===== config.mk =====
export PLATFORM = ihp-sg13g2
export DESIGN_NAME = div_unit
export DESIGN_NICKNAME = d
export VERILOG_FILES = /design/src/rtl/div_unit_pkg.sv /design/src/rtl/div_unit_step.sv /design/src/rtl/div_unit.sv
export SDC_FILE = /design/constraint.sdc
export NUM_CORES = 1
export LEC_CHECK = 0
export ABC_CLOCK_PERIOD_IN_PS = 17000
export BUFFER_PORTS_ARGS = -buffer_cell sg13g2_buf_2
export CAP_MARGIN = 5
export CORE_ASPECT_RATIO = 1.2
export CORE_MARGIN = 30
export CORE_UTILIZATION = 51
export CTS_CLUSTER_SIZE = 5
export DETAILED_ROUTE_END_ITERATION = 8
export PLACE_DENSITY_LB_ADDON = 0.05
export RECOVER_POWER = 50
export SLEW_MARGIN = 20
export SYNTH_ARGS = -nofsm -noshare
export SYNTH_HDL_FRONTEND = slang
export SYNTH_HIERARCHICAL = 1
export SYNTH_SLANG_ARGS = --single-unit

===== constraint.sdc =====
create_clock -name clk -period 17 [get_ports clk]
set_input_delay 3.4 -clock clk [delete_from_list [all_inputs] [get_ports clk]]
set_output_delay 3.4 -clock clk [all_outputs]
set_load 0.1 [all_outputs]

===== src/rtl/div_unit_pkg.sv =====
// Shared constants for the iterative divide/remainder unit.
package div_unit_pkg;

  localparam int unsigned DIV_OP_WIDTH = 2;

  localparam logic [DIV_OP_WIDTH-1:0] DIV_OP_DIV  = 2'b00;
  localparam logic [DIV_OP_WIDTH-1:0] DIV_OP_DIVU = 2'b01;
  localparam logic [DIV_OP_WIDTH-1:0] DIV_OP_REM  = 2'b10;
  localparam logic [DIV_OP_WIDTH-1:0] DIV_OP_REMU = 2'b11;

  typedef enum logic [1:0] {
    DIV_ST_IDLE = 2'd0,
    DIV_ST_CALC = 2'd1,
    DIV_ST_DONE = 2'd2
  } div_state_e;

endpackage


===== src/rtl/div_unit_step.sv =====
// One radix-2 restoring iteration: shift {rem,quot} left, trial-subtract the divisor.
module div_unit_step #(
  parameter int unsigned XLEN = 64
) (
  input  logic [XLEN-1:0] i_rem,
  input  logic [XLEN-1:0] i_quot,
  input  logic [XLEN-1:0] i_divisor,
  output logic [XLEN-1:0] o_rem,
  output logic [XLEN-1:0] o_quot
);

  logic [XLEN:0]   w_rem_sh;
  logic [XLEN-1:0] w_diff;
  logic            w_ge;

  // Shifted partial remainder carries one extra bit so large unsigned divisors compare correctly.
  always_comb begin
    w_rem_sh = {i_rem, i_quot[XLEN-1]};
    w_ge     = (w_rem_sh >= {1'b0, i_divisor});
    w_diff   = w_rem_sh[XLEN-1:0] - i_divisor;
    o_rem    = w_ge ? w_diff : w_rem_sh[XLEN-1:0];
    o_quot   = {i_quot[XLEN-2:0], w_ge};
  end

endmodule


===== src/rtl/div_unit.sv =====
// Iterative RV64M DIV/DIVU/REM/REMU (+W) unit with valid/ready request and response.
module div_unit
  import div_unit_pkg::*;
#(
  parameter int unsigned XLEN  = 64,
  parameter int unsigned CNT_W = 7
) (
  input  logic                    clk,
  input  logic                    rst,
  input  logic                    in_valid,
  output logic                    in_ready,
  input  logic [XLEN-1:0]         a,
  input  logic [XLEN-1:0]         b,
  input  logic [DIV_OP_WIDTH-1:0] op,
  input  logic                    word,
  input  logic                    flush,
  output logic                    out_valid,
  input  logic                    out_ready,
  output logic [XLEN-1:0]         res,
  output logic                    busy
);

  localparam int unsigned WLEN = 32;

  div_state_e      r_state, w_state_nxt;
  logic [CNT_W-1:0] r_cnt;
  logic [XLEN-1:0] r_rem, r_quot, r_divisor;
  logic            r_neg_q, r_neg_r, r_word, r_sel_rem;

  logic            w_accept, w_signed, w_sel_rem, w_a_neg, w_b_neg, w_div0, w_ovf;
  logic [XLEN-1:0] w_a_ext, w_b_ext, w_a_mag, w_b_mag, w_min_neg;
  logic [XLEN-1:0] w_step_rem, w_step_quot;
  logic [XLEN-1:0] w_q_fix, w_r_fix, w_sel, w_res;

  assign in_ready = (r_state == DIV_ST_IDLE) && !flush;
  assign busy     = (r_state != DIV_ST_IDLE);
  assign w_accept = in_valid && in_ready;

  // Operand extension, magnitudes and special-case detection at accept time.
  always_comb begin
    w_signed  = (op == DIV_OP_DIV) || (op == DIV_OP_REM);
    w_sel_rem = (op == DIV_OP_REM) || (op == DIV_OP_REMU);
    if (word) begin
      w_a_ext   = {{(XLEN-WLEN){w_signed & a[WLEN-1]}}, a[WLEN-1:0]};
      w_b_ext   = {{(XLEN-WLEN){w_signed & b[WLEN-1]}}, b[WLEN-1:0]};
      w_min_neg = {{(XLEN-WLEN+1){1'b1}}, {(WLEN-1){1'b0}}};
    end else begin
      w_a_ext   = a;
      w_b_ext   = b;
      w_min_neg = {1'b1, {(XLEN-1){1'b0}}};
    end
    w_a_neg = w_signed & w_a_ext[XLEN-1];
    w_b_neg = w_signed & w_b_ext[XLEN-1];
    w_a_mag = w_a_neg ? -w_a_ext : w_a_ext;
    w_b_mag = w_b_neg ? -w_b_ext : w_b_ext;
    w_div0  = (w_b_ext == '0);
    w_ovf   = w_signed && (w_a_ext == w_min_neg) && (&w_b_ext);
  end

  div_unit_step #(.XLEN(XLEN)) u_step (
    .i_rem     (r_rem),
    .i_quot    (r_quot),
    .i_divisor (r_divisor),
    .o_rem     (w_step_rem),
    .o_quot    (w_step_quot)
  );

  // Sign fixup, quotient/remainder select and W-variant sign extension.
  always_comb begin
    w_q_fix = r_neg_q ? -r_quot : r_quot;
    w_r_fix = r_neg_r ? -r_rem : r_rem;
    w_sel   = r_sel_rem ? w_r_fix : w_q_fix;
    w_res   = r_word ? {{(XLEN-WLEN){w_sel[WLEN-1]}}, w_sel[WLEN-1:0]} : w_sel;
  end

  // State register.
  always_ff @(posedge clk or posedge rst) begin
    if (rst) r_state <= DIV_ST_IDLE;
    else     r_state <= w_state_nxt;
  end

  // Next-state logic; flush overrides every transition.
  always_comb begin
    w_state_nxt = r_state;
    case (r_state)
      DIV_ST_IDLE: if (w_accept) w_state_nxt = (w_div0 || w_ovf) ? DIV_ST_DONE : DIV_ST_CALC;
      DIV_ST_CALC: if (r_cnt == CNT_W'(1)) w_state_nxt = DIV_ST_DONE;
      DIV_ST_DONE: if (out_valid && out_ready) w_state_nxt = DIV_ST_IDLE;
      default:     w_state_nxt = DIV_ST_IDLE;
    endcase
    if (flush) w_state_nxt = DIV_ST_IDLE;
  end

  // Operand capture on accept, one restoring iteration per CALC cycle.
  always_ff @(posedge clk or posedge rst) begin
    if (rst) begin
      r_cnt     <= '0;
      r_rem     <= '0;
      r_quot    <= '0;
      r_divisor <= '0;
      r_neg_q   <= 1'b0;
      r_neg_r   <= 1'b0;
      r_word    <= 1'b0;
      r_sel_rem <= 1'b0;
    end else if (w_accept) begin
      r_divisor <= w_b_mag;
      r_word    <= word;
      r_sel_rem <= w_sel_rem;
      r_cnt     <= word ? CNT_W'(WLEN) : CNT_W'(XLEN);
      if (w_div0) begin
        r_quot  <= '1;
        r_rem   <= w_a_ext;
        r_neg_q <= 1'b0;
        r_neg_r <= 1'b0;
      end else if (w_ovf) begin
        r_quot  <= w_a_ext;
        r_rem   <= '0;
        r_neg_q <= 1'b0;
        r_neg_r <= 1'b0;
      end else begin
        // W dividends sit in the top half so N=32 shifts feed all their bits into rem.
        r_quot  <= word ? (w_a_mag << WLEN) : w_a_mag;
        r_rem   <= '0;
        r_neg_q <= w_a_neg ^ w_b_neg;
        r_neg_r <= w_a_neg;
      end
    end else if (r_state == DIV_ST_CALC) begin
      r_rem  <= w_step_rem;
      r_quot <= w_step_quot;
      r_cnt  <= r_cnt - CNT_W'(1);
    end
  end

  // Result register: loaded once on DONE entry, held until the response handshake.
  always_ff @(posedge clk or posedge rst) begin
    if (rst) begin
      res       <= '0;
      out_valid <= 1'b0;
    end else if (flush) begin
      out_valid <= 1'b0;
    end else if (r_state == DIV_ST_DONE && !out_valid) begin
      res       <= w_res;
      out_valid <= 1'b1;
    end else if (out_valid && out_ready) begin
      out_valid <= 1'b0;
    end
  end

endmodule


==> results of run 1 <==
[power groups by stage]
| stage | Sequential, uW | Clock (uW) | Combinational, uW |
|---|---|---|---|
| CTS | 1490 | 794 | 1890 |
| global route | 1530 | 822 | 2080 |
| global placement | 1490 | 0 | 1860 |
| floorplan | 1610 | 0 | 1380 |
| finish | 1490 | 792 | 1890 |
| detailed placement | 1500 | 0 | 1890 |
[per-stage QoR]
step	utilization	std cells	power, uW
final	0.548	3735	4180
after global routing	0.548	3735	4430
after CTS	0.550	3735	4180
after detailed placement	0.516	3670	3390
after global placement	0.516	3670	3350
after floorplan	-	3640	2990
[final timing paths]
check	end	slack, ns	cells after the start
max	in_ready	9.63	3
min	res[0]	0.28	2
max reg2reg	r_rem[2]	12.97	20
min reg2reg	res[0]	0.28	2
max in group asynchronous	r_rem[22]	11.90	9
min in group asynchronous	res[59]	3.41	2
[registers in the layout, indices dropped and copies added, names as in the netlist]
register	cells
r_quot	64
r_neg_q	1
out_valid	1
r_neg_r	1
res	64
r_rem	64
r_sel_rem	1
r_cnt	7
r_word	1
r_state	2
r_divisor	64
[synthesized netlist by cell type (30+ instances only)]
cell | count | area, um2
sg13g2_a21o_1 | 53 | 673
sg13g2_a21oi_1 | 362 | 3280
sg13g2_a221oi_1 | 44 | 639
sg13g2_a22oi_1 | 61 | 662
sg13g2_and2_1 | 151 | 1370
sg13g2_buf_1 | 389 | 2820
sg13g2_buf_2 | 47 | 426
sg13g2_buf_4 | 36 | 523
sg13g2_dfrbpq_1 | 270 | 13200
sg13g2_inv_1 | 129 | 702
sg13g2_mux2_1 | 30 | 544
sg13g2_nand2_1 | 309 | 2240
sg13g2_nand2b_1 | 78 | 708
sg13g2_nand3_1 | 105 | 953
sg13g2_nand4_1 | 41 | 446
sg13g2_nor2_1 | 286 | 2080
sg13g2_nor2b_1 | 73 | 662
sg13g2_nor3_1 | 110 | 998
sg13g2_nor4_1 | 51 | 555
sg13g2_o21ai_1 | 444 | 4030
sg13g2_or2_1 | 55 | 499
sg13g2_xnor2_1 | 220 | 3190
sg13g2_xor2_1 | 156 | 2260
[cell type report]
class	instances	area [um2]	share of cell area
Sequential cell	270	13200	0.273
Timing Repair Buffer	509	3940	0.0812
Multi-Input combinational cell	2761	27700	0.571
Inverter	130	709	0.0146
Clock buffer	65	2950	0.0608
[critical path, delay by kind of cell]
kind          cells  cell delay [ns]
buf+inv           2             0.37
simple gates      1             0.19
[routing by layer]
metal	global-route usage	wire (um)	vias to the layer above
Metal4	0.0139	8960	15
Metal3	0.207	59000	1009
Metal1	-	-	12600
Metal5	0	66	-
Metal2	0.261	52600	11700
[cells by family after synthesis]
| group | count (synthesis) |
|---|---|
| and+or+nand+nor | 1381 |
| xor gates and xnor gates | 376 |
| muxes | 30 |
| buffers and inverters | 609 |
| AOI/OAI and AO/OA | 974 |
| DFF | 270 |
==> results.md, run 1 <==
- The flow ran to the end, and the final reports show no timing, DRC or antenna violations.
- The cell count after synthesis came out at 3,640.
- The total CTS buffers is 63.
- Entering global routing, the biggest net connects 9 pins.
- Setup repair after global routing left no endpoint under its margin.
- Summed over all layers, the global routing overflow is 0.
- After clock tree synthesis, the clock-pin slew on the worst setup and hold paths is approximately 0.020 ns.
- In this run the horizontal extent of the chip is about 330 um.
- The first global-routing pass estimated about 180,000 um of wire.
- The H-tree was split into 3 levels.
- After detailed routing, the average wire length per cell comes to approximately 32 um.
- In this run the critical register-to-register path is launched from r_quot[63].
- The initial antenna violation count was 0.
- The tightest hold path in the finished design has a slack of 0.277 ns.
- The max-fanout violation count is 0.
- The layout has 5,167 filler cells.
- The total of flip-flops plus latches after synthesis is between 200 and 300.
- Based on the critical path, the design can be clocked at up to 136 MHz.
- The primary flip-flop cell chosen by synthesis mapping is sg13g2_dfrbpq_1.
- The final setup violation count is 0.
- The path class of the tightest hold or removal check is flop to flop.
- The total iterations of the first detailed-routing run is 5.
- The fraction of power consumed by combinational cells is 0.453.
- The sequential share of the synthesized area is 0.290.
- Of the post-synthesis cell area, the part taken by muxes is 0.0119.
- STA classifies the critical path endpoint as a primary output.
- The slew at the pin closest to its max-slew limit is 0.884 ns.
- The synthesized-area fraction occupied by ao, oa, aoi and oai cells is 0.207.
- The relative area change from synthesis to final layout is 6.42%.
- Of the total power, the clock network draws 0.190.
- Prior to clock tree synthesis, the placed netlist has a worst setup slack of 9.67 ns.
- The max-slew headroom at the worst pin is 0.648.
- The post-cts hold buffer count is 0.
- The floorplan has 86 rows.
- The inserted tap cell count is 0.
- The clock tree from TritonCTS is done.
- Across the routed clock network, the largest skew measured is 0.00727 ns.
- The total core area is 88,500 um2.
- STA puts the critical path data arrival time at between 3 and 4 ns.
- The vias after detailed routing is 25,300.
- In this run the count of I/O pins placed on the die edge is 203.
- The detailed-route DRC error count is 0.
- The critical hold path startpoint is res[0].
- Walking the worst path, the cells encountered are buf_1 > nor2_1 > buf_2.
- The switching component of the power is 1670 uW.
- The count of instances resized after the clock tree is built is 0.
- The sequential group share of total power is 0.357.
- The synthesized netlist contains 36 unique library cells.
- Summed over all cells, the static leakage comes to 2.74 uW.
- Dividing the final minimum period by the clock period gives 0.434.
- The number of buffer cells added on primary ports is 202.
- The via count of the first global-routing pass is 24,700.
- The internal power of the cells totals around 2500 uW.
- The die is 387 um tall.
- The largest family of logic cells by synthesized area is simple AND/OR/NAND/NOR gates.
- Summed over all layers, the routed wires come to 121,000 um.
- The TritonCTS sink count is 270.
- In this run, the number of DRC markers left after iteration 0 of detailed routing was 1,621.
- The maximum clock path buffer count is 3.
- Of the total synthesized cell area, the portion taken by XOR and XNOR cells is 0.120.
- Setup slack closes at around 9.6 ns.
- After legalization and detailed placement, the total HPWL measured 102,000 um.
- The placed instances occupy a cell area of 45,700 um2.
- In this run the cell area of the synthesized design comes to 45,600 um2.
- The area of the die is 129,000 um2.
- The mean instance size in the synthesized netlist is between 10 and 15 um2.
- The number of nets still failing antenna checks after routing is 0.
- The all-layer global routing usage is 0.119.
- The final count of pins violating max slew is 0.
- Synthesis produced a netlist with a net count of 3,776.
- At the end of the flow, the number of nets in the layout was 3,871.
- The warning count from the yosys run is 4.
- The final weighted congestion of routability-driven global placement is 0.562.
- The library cell contributing the largest single delay on the critical path is sg13g2_buf_2.
- The post-CTS setup repair buffer count is 0.
- The nature of the critical path startpoint is an input pin.
- The final hold violation count is 0.
- The total power divided by cell area is 86.2 nW/um2.
- Data on the critical path is required at its endpoint by 13.60 ns.
- Of the cells placed in the final design, the portion with a size suffix greater than 1 is 0.0632.
- After routing the design area is a little under 50,000 um2.
- For the final routed database, the setup TNS stands at 0 ns.
- Leaving out fill and tap cells, the most frequent cell in the layout is sg13g2_o21ai_1.
- The area share of and/or/nand/nor cells after synthesis is 0.269.
- The critical path starts at flush.
- The clock reaches the later pin of the worst-skew pair after around 0.29 ns.
- The maximum net fanout on the critical path is 6.
- Across the run, the number of max-cap violations was 0.
- The category of the critical setup timing path is input pin to primary output.
- Across the VDD grid, the largest voltage drop is 1.80 mV.
- The starting utilization of the core area is 0.515.
- The minimum clock period is approximately 7.4 ns.
- The maximum cell stage delay along the critical path is 0.27 ns.
- The antenna diode instance count is 0.
- Of the total power, the share spent switching nets is 0.399.
- The ratio of routed vias to standard cells is 6.78.
- Leaving out fill and tap cells, the most frequent cells in the layout are sg13g2_o21ai_1, sg13g2_buf_1, sg13g2_a21oi_1.
- The root buffer cell chosen for the clock tree is sg13g2_buf_16.
Note: power is estimated with default switching activity, not from simulation.
==> run 2: changes to the inputs <==
ABC_AREA = 1   (was not set)
ABC_CLOCK_PERIOD_IN_PS = 7650   (was 17000)
clock period = 7.65 ns   (was 17 ns; I/O delays follow)
==> run 2 against run 1 <==
Via count down 0.73%; first-iteration DRC count up 5.0%; critical path depth up 19; register-to-register slack worse by 9.8 ns; synthesized cell count up 1.3%; clock-buffer cell count unchanged; worst setup slack worse by 6.7 ns; combinational power up 130%; cell count up 5.0%; clock skew up 0.0076 ns.
==> results.md, run 2 <==
- The flow ran to the end, and the final reports show no timing, DRC or antenna violations.
- The primary flip-flop cell chosen by synthesis mapping is sg13g2_dfrbpq_1.
- From synthesis to final layout, the design area changed by 8.37%.
- The slowest stage of the critical path is the sg13g2_nand4_1 cell.
- The slew at the pin closest to its max-slew limit was 0.605 ns (-0.278 ns).
- Counting stages on the worst path, the most repeated cell is sg13g2_buf_1.
- The clock insertion delay at the later pin of the skew report is 0.29 ns (about the same).
- The initial antenna violation count is 0 (unchanged).
- The root buffer cell chosen for the clock tree is sg13g2_buf_16.
- The global-route track usage on Metal2 is 0.257 (-0.00344).
- The mean instance size in the synthesized netlist is 11.7 um2 (-6.5%).
- The number of nets in the layout is 4,058 (+4.8%).
- The global routing usage on Metal3 is 0.225 (+0.0178).
- The count of instances resized after the clock tree is built was 0 (unchanged).
- The inserted tap cell count was 0 (unchanged).
- Leaving out fill and tap cells, the most frequent cell in the layout is sg13g2_nand2_1.
- The number of nets still failing antenna checks after routing is 0 (unchanged).
- The detailed-route DRC error count is 0 (unchanged).
- The maximum clock path buffer count was 3 (unchanged).
- The number of top-level pins was 203 (unchanged).
- The layer flagged by global routing as most heavily used is Metal2.
- The placed wire-length estimate after detailed placement is 99,600 um (-2.1%).
- The final clock skew is 0.0149 ns (+0.00764 ns).
- The post-route fraction of the period consumed by the critical path is 0.616.
- The max-fanout violation count is 0 (unchanged).
- The library cells used most frequently in the layout, excluding fill and tap cells, are sg13g2_nand2_1, sg13g2_inv_1, sg13g2_a21oi_1.
- The detailed router's first-iteration violation count is 1,702 (+5.0%).
- The post-CTS setup repair buffer count is 0 (unchanged).
- The warning count from the yosys run is 4 (unchanged).
- The vias after detailed routing is 25,200 (-0.73%).
- The data required time at the worst endpoint was 7.81 ns (-5.79 ns).
- The share of final-layout standard cells stronger than drive strength 1 came to 0.0793 (+0.0161).
- The end-of-flow core utilization came to 0.556 (+0.00807).
- The horizontal die dimension is 326 um (-2.2%).
- The arrival time of the worst setup path is 4.88 ns (+0.91 ns).
- The max-slew headroom at the worst pin came to 0.759 (+0.111).
- The maximum cell stage delay along the critical path was 0.29 ns (+0.02 ns).
- The number of buffer cells added on primary ports is 202 (unchanged).
- The number of buffer and inverter instances along the worst setup path is 8 (+6).
- For this run, the top clock speed supported by timing is 212 MHz.
- Walking the worst path, the cells encountered are buf_2 > inv_1 > nand4_1 > nor3_2 > nand3_1 > inv_2 > nand2_2 > nor2b_2 > nand3_1 > nor3_2 > nand3_1 > nor3_2 > nand2_2 > nor2_2 > inv_4 > nor2_2 > buf_1 > buf_1 > buf_1 > buf_1 > a22oi_1 > a21oi_1.
- The global-route congestion overflow total was 0 (unchanged).
- The leakage power of the design was 2.53 uW (-7.5%).
- The wire length per cell after detailed routing came to 30.0 um (-7.2%).
- The final hold violation count is 0 (unchanged).
- By area the synthesized netlist is led by sg13g2_dfrbpq_1, sg13g2_a21oi_1, sg13g2_nand2_1.
- The starting utilization of the core area is 0.513 (-0.00183).
- The sequential share of the synthesized area is 0.306 (+0.0161).
- The first-pass GRT wire length is 175,000 um (-1.5%).
- The post-cts hold buffer count is 0 (unchanged).
- Setup repair after global routing left no endpoint under its margin.
- The clock slew at the register clock pins of the worst setup and hold paths came to 0.02 ns (about the same).
- The number of maximum-capacitance violations is 0 (unchanged).
- The global routing Metal4 resource utilization is 0.00673 (-0.00718).
- The via count of the first global-routing pass came to 25,000 (+0.97%).
- The category of the critical setup timing path is input pin to flop.
- The total number of placement rows is 84 (-2.3%).
- The antenna diode instance count is 0 (unchanged).
- The level count of the clock H-tree is 3 (unchanged).
- TritonCTS built the clock tree.
- The total core area is 84,100 um2 (-4.9%).
- The final weighted congestion of routability-driven global placement is 0.563 (+0.23%).
- The family of cells with the greatest summed delay on the critical path is simple AND/OR/NAND/NOR gates.
- The leading cell type by number of instances after synthesis is sg13g2_nand2_1.
- The distinct cell type count of the synthesized netlist is 36 (unchanged).
- The final setup violation count is 0 (unchanged).
- The die outline height is 379 um (-2.2%).
- The total CTS buffers is 63 (unchanged).
- The biggest area consumer among synthesized cells is sg13g2_dfrbpq_1.
- The post-synth net total is 3,824 (+1.3%).
- The area of the die was 123,000 um2 (-4.4%).
- The largest net degree at the start of global routing was 9 (unchanged).
- The total iterations of the first detailed-routing run is 4 (-1).
- The all-layer global routing usage is 0.122 (+0.00267).
- The worst setup path is launched from an input pin.
- The instance count of the mapped netlist was 3,688 (+1.3%).
- The worst setup path is captured at a flop.
- The min-delay analysis places its worst path in the category flop to flop.
- The total wire length after detailed routing is 118,000 um (-2.5%).
- The total of flip-flops plus latches after synthesis is 270 (unchanged).
- The summed negative setup slack over all endpoints came to 0 ns (unchanged).
- The maximum net fanout on the critical path came to 8 (+2).
- The minimum clock period is 4.71 ns.
- The worst vdd rail ir drop is 7.45 mV (+310%).
- The final count of pins violating max slew was 0 (unchanged).
- By count the netlist is led by sg13g2_nand2_1, sg13g2_inv_1, sg13g2_a21oi_1.
- The area fraction of the dominant cell type after synthesis is 0.306 (+0.0161).
- The ratio of routed vias to standard cells is 6.41 (-5.5%).
- The TritonCTS sink count is 270 (unchanged).
- The cell area after synthesis is 43,200 um2 (-5.2%).
- The total power divided by cell area was 202 nW/um2 (+130%).
==> run 2: changes by cell type in the layout (fill, tap and decap cells not counted), moves of 52 or more <==
cell,previous run,this run
sg13g2_a22oi_1,61,141
sg13g2_nand2_1,309,492
sg13g2_nand3_1,105,195
sg13g2_o21ai_1,444,296
sg13g2_xnor2_1,220,148
sg13g2_a21oi_1,362,440
sg13g2_xor2_1,156,34
sg13g2_nor2_1,286,437
sg13g2_or2_1,55,3
sg13g2_inv_1,129,489
sg13g2_nor3_1,110,44
sg13g2_and2_1,151,14
==> run 2: per-stage QoR <==
stage          hold slack [ns]  total power, uW  instance area (um2)  worst slack, ns  std cells
3_5_place_dp             0.287             7680                44000             2.68       3857
5_1_grt                  0.306            10100                46800             2.68       3922
6_report                 0.291             9460                46800             2.94       3922
4_1_cts                  0.295             9460                46900             3.02       3922
2_1_floorplan            0.275             6800                43200             1.35       3688
3_3_place_gp             0.283             7600                44000             2.78       3857
==> run 2: final timing paths <==
path | from | end | slack [ns] | cells past startpoint
min in group asynchronous | rst | r_divisor[33] | 1.71 | 2
min | res[41] | res[41] | 0.29 | 2
max | b[0] | r_rem[16] | 2.94 | 22
max reg2reg | r_quot[63] | r_rem[6] | 3.19 | 48
max in group asynchronous | rst | res[1] | 4.38 | 8
min reg2reg | res[41] | res[41] | 0.29 | 2
==> run 2: report_power, final <==
| part | internal, uW | total [uW] | switching, uW |
|---|---|---|---|
| Combinational | 1420 | 4400 | 2970 |
| Sequential | 2820 | 3310 | 490 |
| Clock | 1230 | 1760 | 528 |
==> run 2: kinds of logic after synthesis <==
logic type | synth area share
AO/OA/AOI/OAI | 0.212
AND/OR/NAND/NOR | 0.283
buffers and inverters | 0.134
flip-flops | 0.306
XOR/XNOR | 0.0612
multiplexers | 0.00336
==> run 2: area by class of cell <==
type                            count  area [um2]
Timing Repair Buffer              475        3690
Inverter                          501        2770
Clock buffer                       65        2950
Fill cell                        5063       37300
Sequential cell                   270       13200
Multi-Input combinational cell   2611       24200
==> run 2: layer usage <==
metal,routed length [um],vias to the layer above
Metal5,210,-
Metal4,6340,20
Metal3,60100,877
Metal2,50900,11600
Metal1,-,12700
==> run 2: worst register-to-register path, delay by kind of cell (launching register included) <==
kind | cells | stage delay, ns
flops | 1 | 0.34
buf+inv | 7 | 1.19
simple gates | 36 | 2.30
compound gates | 5 | 0.50
==> run 3: changes to the inputs <==
ABC_AREA = 0   (was 1)
ABC_CLOCK_PERIOD_IN_PS = 4950   (was 7650)
clock period = 4.95 ns   (was 7.65 ns; I/O delays follow)
==> run 3 against run 2 <==
Power grew 52%; core utilization shrank 0.72 points; non-clock buffer count grew 44; final area grew 3.8%; via count grew 1.8%; highest routed layer unchanged; global-route usage shrank 0.083 points; sequential cell count is the same; clock skew shrank 0.0028 ns; wire length grew 4.5%; critical endpoint is now r_rem[7]; largest power group unchanged.
==> results.md, run 3 (synthesis gave the netlist of run 1 again) <==
- The run finished with clean final reports.
- The max-fanout violation count is 0 (unchanged).
- The critical path endpoint category is a flop.
- The ratio of routed vias to standard cells is 6.83 (+6.6%).
- The worst reg2reg path startpoint is r_quot[63].
- In the layout the commonest cells are sg13g2_o21ai_1, sg13g2_buf_1, sg13g2_a21oi_1.
- The nature of the critical path startpoint is a flop.
- The detailed-route DRC error count is 0 (unchanged).
- The maximum net fanout on the critical path was 8 (unchanged).
- The final weighted congestion of routability-driven global placement is 0.597 (+6.1%).
- The data required time at the worst endpoint is 5.11 ns (-2.70 ns).
- Setup repair after global routing left no endpoint under its margin.
- The startpoint identified for the worst hold timing path is res[9].
- The endpoint identified for the worst register-to-register timing path is r_rem[7].
- The final hold violation count was 0 (unchanged).
- The number of nets in the layout is 3,881 (-4.4%).
- The most common cell after layout, fill and taps aside is sg13g2_o21ai_1.
- The clock insertion delay at the later pin of the skew report is 0.30 ns (about the same).
- The clock slew at the register clock pins of the worst setup and hold paths was 0.02 ns (about the same).
- The relative area change from synthesis to final layout is 6.59%.
- The family of cells with the greatest summed delay on the critical path is compound AO/OA/AOI/OAI gates.
- The highest achievable clock rate is 277 MHz.
- The vias after detailed routing was 25,600 (+1.8%).
- The all-layer global routing usage was 0.121 (-0.000830).
- The TritonCTS sink count is 270 (unchanged).
- The starting utilization of the core area is 0.515 (+0.00183).
- The total wire length after detailed routing is 123,000 um (+4.5%).
- Traced cell by cell, the critical path runs through nor2b_1 > nand2b_1 > a221oi_1 > a221oi_1 > or2_1 > a21oi_2 > o21ai_1 > o21ai_1 > a21oi_2 > o21ai_1 > nand2_2 > buf_1 > buf_1 > buf_1 > nor2_1 > xor2_1 > and2_1 > a21oi_1 > a21oi_1.
- Clock tree synthesis selected as its root buffer the cell sg13g2_buf_16.
- The antenna diode instance count is 0 (unchanged).
- The number of nets still failing antenna checks after routing is 0 (unchanged).
- The share of final-layout standard cells stronger than drive strength 1 was 0.0636 (-0.0157).
- The arrival time of the worst setup path came to 3.77 ns (-1.11 ns).
- The detailed router's first-iteration violation count is 1,640 (-3.6%).
- The worst hold path terminates at res[9].
- The maximum cell stage delay along the critical path is 0.39 ns (+0.10 ns).
- The number of cells on the worst hold path is 2 (unchanged).
- The final total power is 14,400 uW (+52%).
- The count of instances resized after the clock tree is built is 0 (unchanged).
- The worst hold slack across all endpoints came to 0.277 ns (-0.0139 ns).
- The total iterations of the first detailed-routing run was 5 (+1).
- In the finished design, the share of the clock period the worst path needs comes to 0.729.
- Among all stages on the critical path, the largest delay is contributed by sg13g2_dfrbpq_1.
- The total CTS buffers is 63 (unchanged).
- The number of top-level pins is 203 (unchanged).
- The total power divided by cell area is 296 nW/um2 (+46%).
- The level count of the clock H-tree is 3 (unchanged).
- The inserted tap cell count is 0 (unchanged).
- The number of buffer and inverter instances along the worst setup path is 3 (-5).
- The worst path needs 3.61 ns of the cycle, external delays included.
- The area of the die came to 129,000 um2 (+4.6%).
- The slew at the pin closest to its max-slew limit is 0.693 ns (+0.0875 ns).
- The first-pass GRT wire length came to 180,000 um (+3.1%).
- The number of buffer cells added on primary ports is 202 (unchanged).
- The total number of placement rows is 86 (+2.4%).
- The summed negative setup slack over all endpoints is 0 ns (unchanged).
- The global-route congestion overflow total is 0 (unchanged).
- The die outline height is 387 um (+2.3%).
- The post-cts hold buffer count was 0 (unchanged).
- The maximum clock path buffer count came to 3 (unchanged).
- TritonCTS built the clock tree.
- The placed wire-length estimate after detailed placement is 103,000 um (+3.6%).
- The total core area came to 88,500 um2 (+5.2%).
- The horizontal die dimension came to 333 um (+2.2%).
- The flop-to-flop setup slack was 1.34 ns (-1.85 ns).
- The max-slew headroom at the worst pin is 0.724 (-0.0349).
- The path category of the worst min-delay check is flop to flop.
- The post-CTS setup repair buffer count came to 0 (unchanged).
- The wire length per cell after detailed routing is 32.8 um (+9.4%).
- The via count of the first global-routing pass came to 24,800 (-0.68%).
- The leakage power of the design came to 2.72 uW (+7.7%).
- The largest net degree at the start of global routing is 9 (unchanged).
- The depth of the worst register-to-register path came to 19 (-60%).
- The final setup violation count was 0 (unchanged).
- The number of maximum-capacitance violations was 0 (unchanged).
- The final clock skew is 0.0122 ns (-0.00275 ns).
- The final count of pins violating max slew is 0 (unchanged).
- The initial antenna violation count is 0 (unchanged).
- The worst vdd rail ir drop came to 6.45 mV (-13%).
- The category of the critical setup timing path is flop to flop.
[run 3: changes by cell type in the layout (fill, tap and decap cells not counted), moves of 52 or more]
cell,previous run,this run
sg13g2_or2_1,3,55
sg13g2_xor2_1,34,156
sg13g2_o21ai_1,296,444
sg13g2_inv_1,489,129
sg13g2_and2_1,14,151
sg13g2_nor3_1,44,110
sg13g2_nor2_1,437,286
sg13g2_a21oi_1,440,362
sg13g2_xnor2_1,148,220
sg13g2_nand3_1,195,105
sg13g2_nand2_1,492,309
sg13g2_a22oi_1,141,61
[run 3: worst max-delay path by stage]
stage	from	end	slack, ns	depth (start not counted)
4_1_cts	r_quot[63]	r_rem[7]	1.37	19
3_5_place_dp	word	r_quot[57]	1.22	12
2_1_floorplan	rst	out_valid	1.45	1
5_1_grt	r_quot[63]	r_rem[5]	1.11	19
6_report	r_quot[63]	r_rem[7]	1.34	19
3_3_place_gp	word	r_quot[55]	1.24	12
[run 3: per-layer routing]
layer   part of all wire  wire length [um]  vias up  global-route usage
Metal3              0.49             59800      959               0.209
Metal1                 -                 -    12600                   -
Metal2              0.44             54200    12000               0.267
Metal4             0.070              8630       20              0.0132
Metal5           0.00078                96        -                   0
[run 3: layout make-up]
| class | count | area (um2) |
|---|---|---|
| Fill cell | 5214 | 39900 |
| Multi-Input combinational cell | 2761 | 27700 |
| Sequential cell | 270 | 13200 |
| Timing Repair Buffer | 519 | 4010 |
| Clock buffer | 65 | 2950 |
| Inverter | 130 | 709 |
[run 3: through the flow]
stage          area, um2  setup slack [ns]   util  cells
3_5_place_dp       45800              1.22  0.517   3680
4_1_cts            48700              1.37  0.550   3745
5_1_grt            48600              1.11  0.549   3745
6_report           48600              1.34  0.549   3745
2_1_floorplan      45600              1.45      -   3640
3_3_place_gp       45800              1.24  0.517   3680
[run 3: worst reg2reg max path, stage delays in order (launching register included)]
cell,delay (ns)
sg13g2_dfrbpq_1,0.39
sg13g2_nor2b_1,0.17
sg13g2_nand2b_1,0.11
sg13g2_a221oi_1,0.31
sg13g2_a221oi_1,0.33
sg13g2_or2_1,0.22
sg13g2_a21oi_2,0.14
sg13g2_o21ai_1,0.14
sg13g2_o21ai_1,0.21
sg13g2_a21oi_2,0.08
sg13g2_o21ai_1,0.20
sg13g2_nand2_2,0.22
sg13g2_buf_1,0.19
sg13g2_buf_1,0.16
sg13g2_buf_1,0.17
sg13g2_nor2_1,0.10
sg13g2_xor2_1,0.11
sg13g2_and2_1,0.09
sg13g2_a21oi_1,0.03
sg13g2_a21oi_1,0.11
[run 3: where the power goes]
part / internal, uW / switching [uW]
sequential: 4270 / 867
clock: 1900 / 819
combinational: 2450 / 4070
total: 8620 / 5750
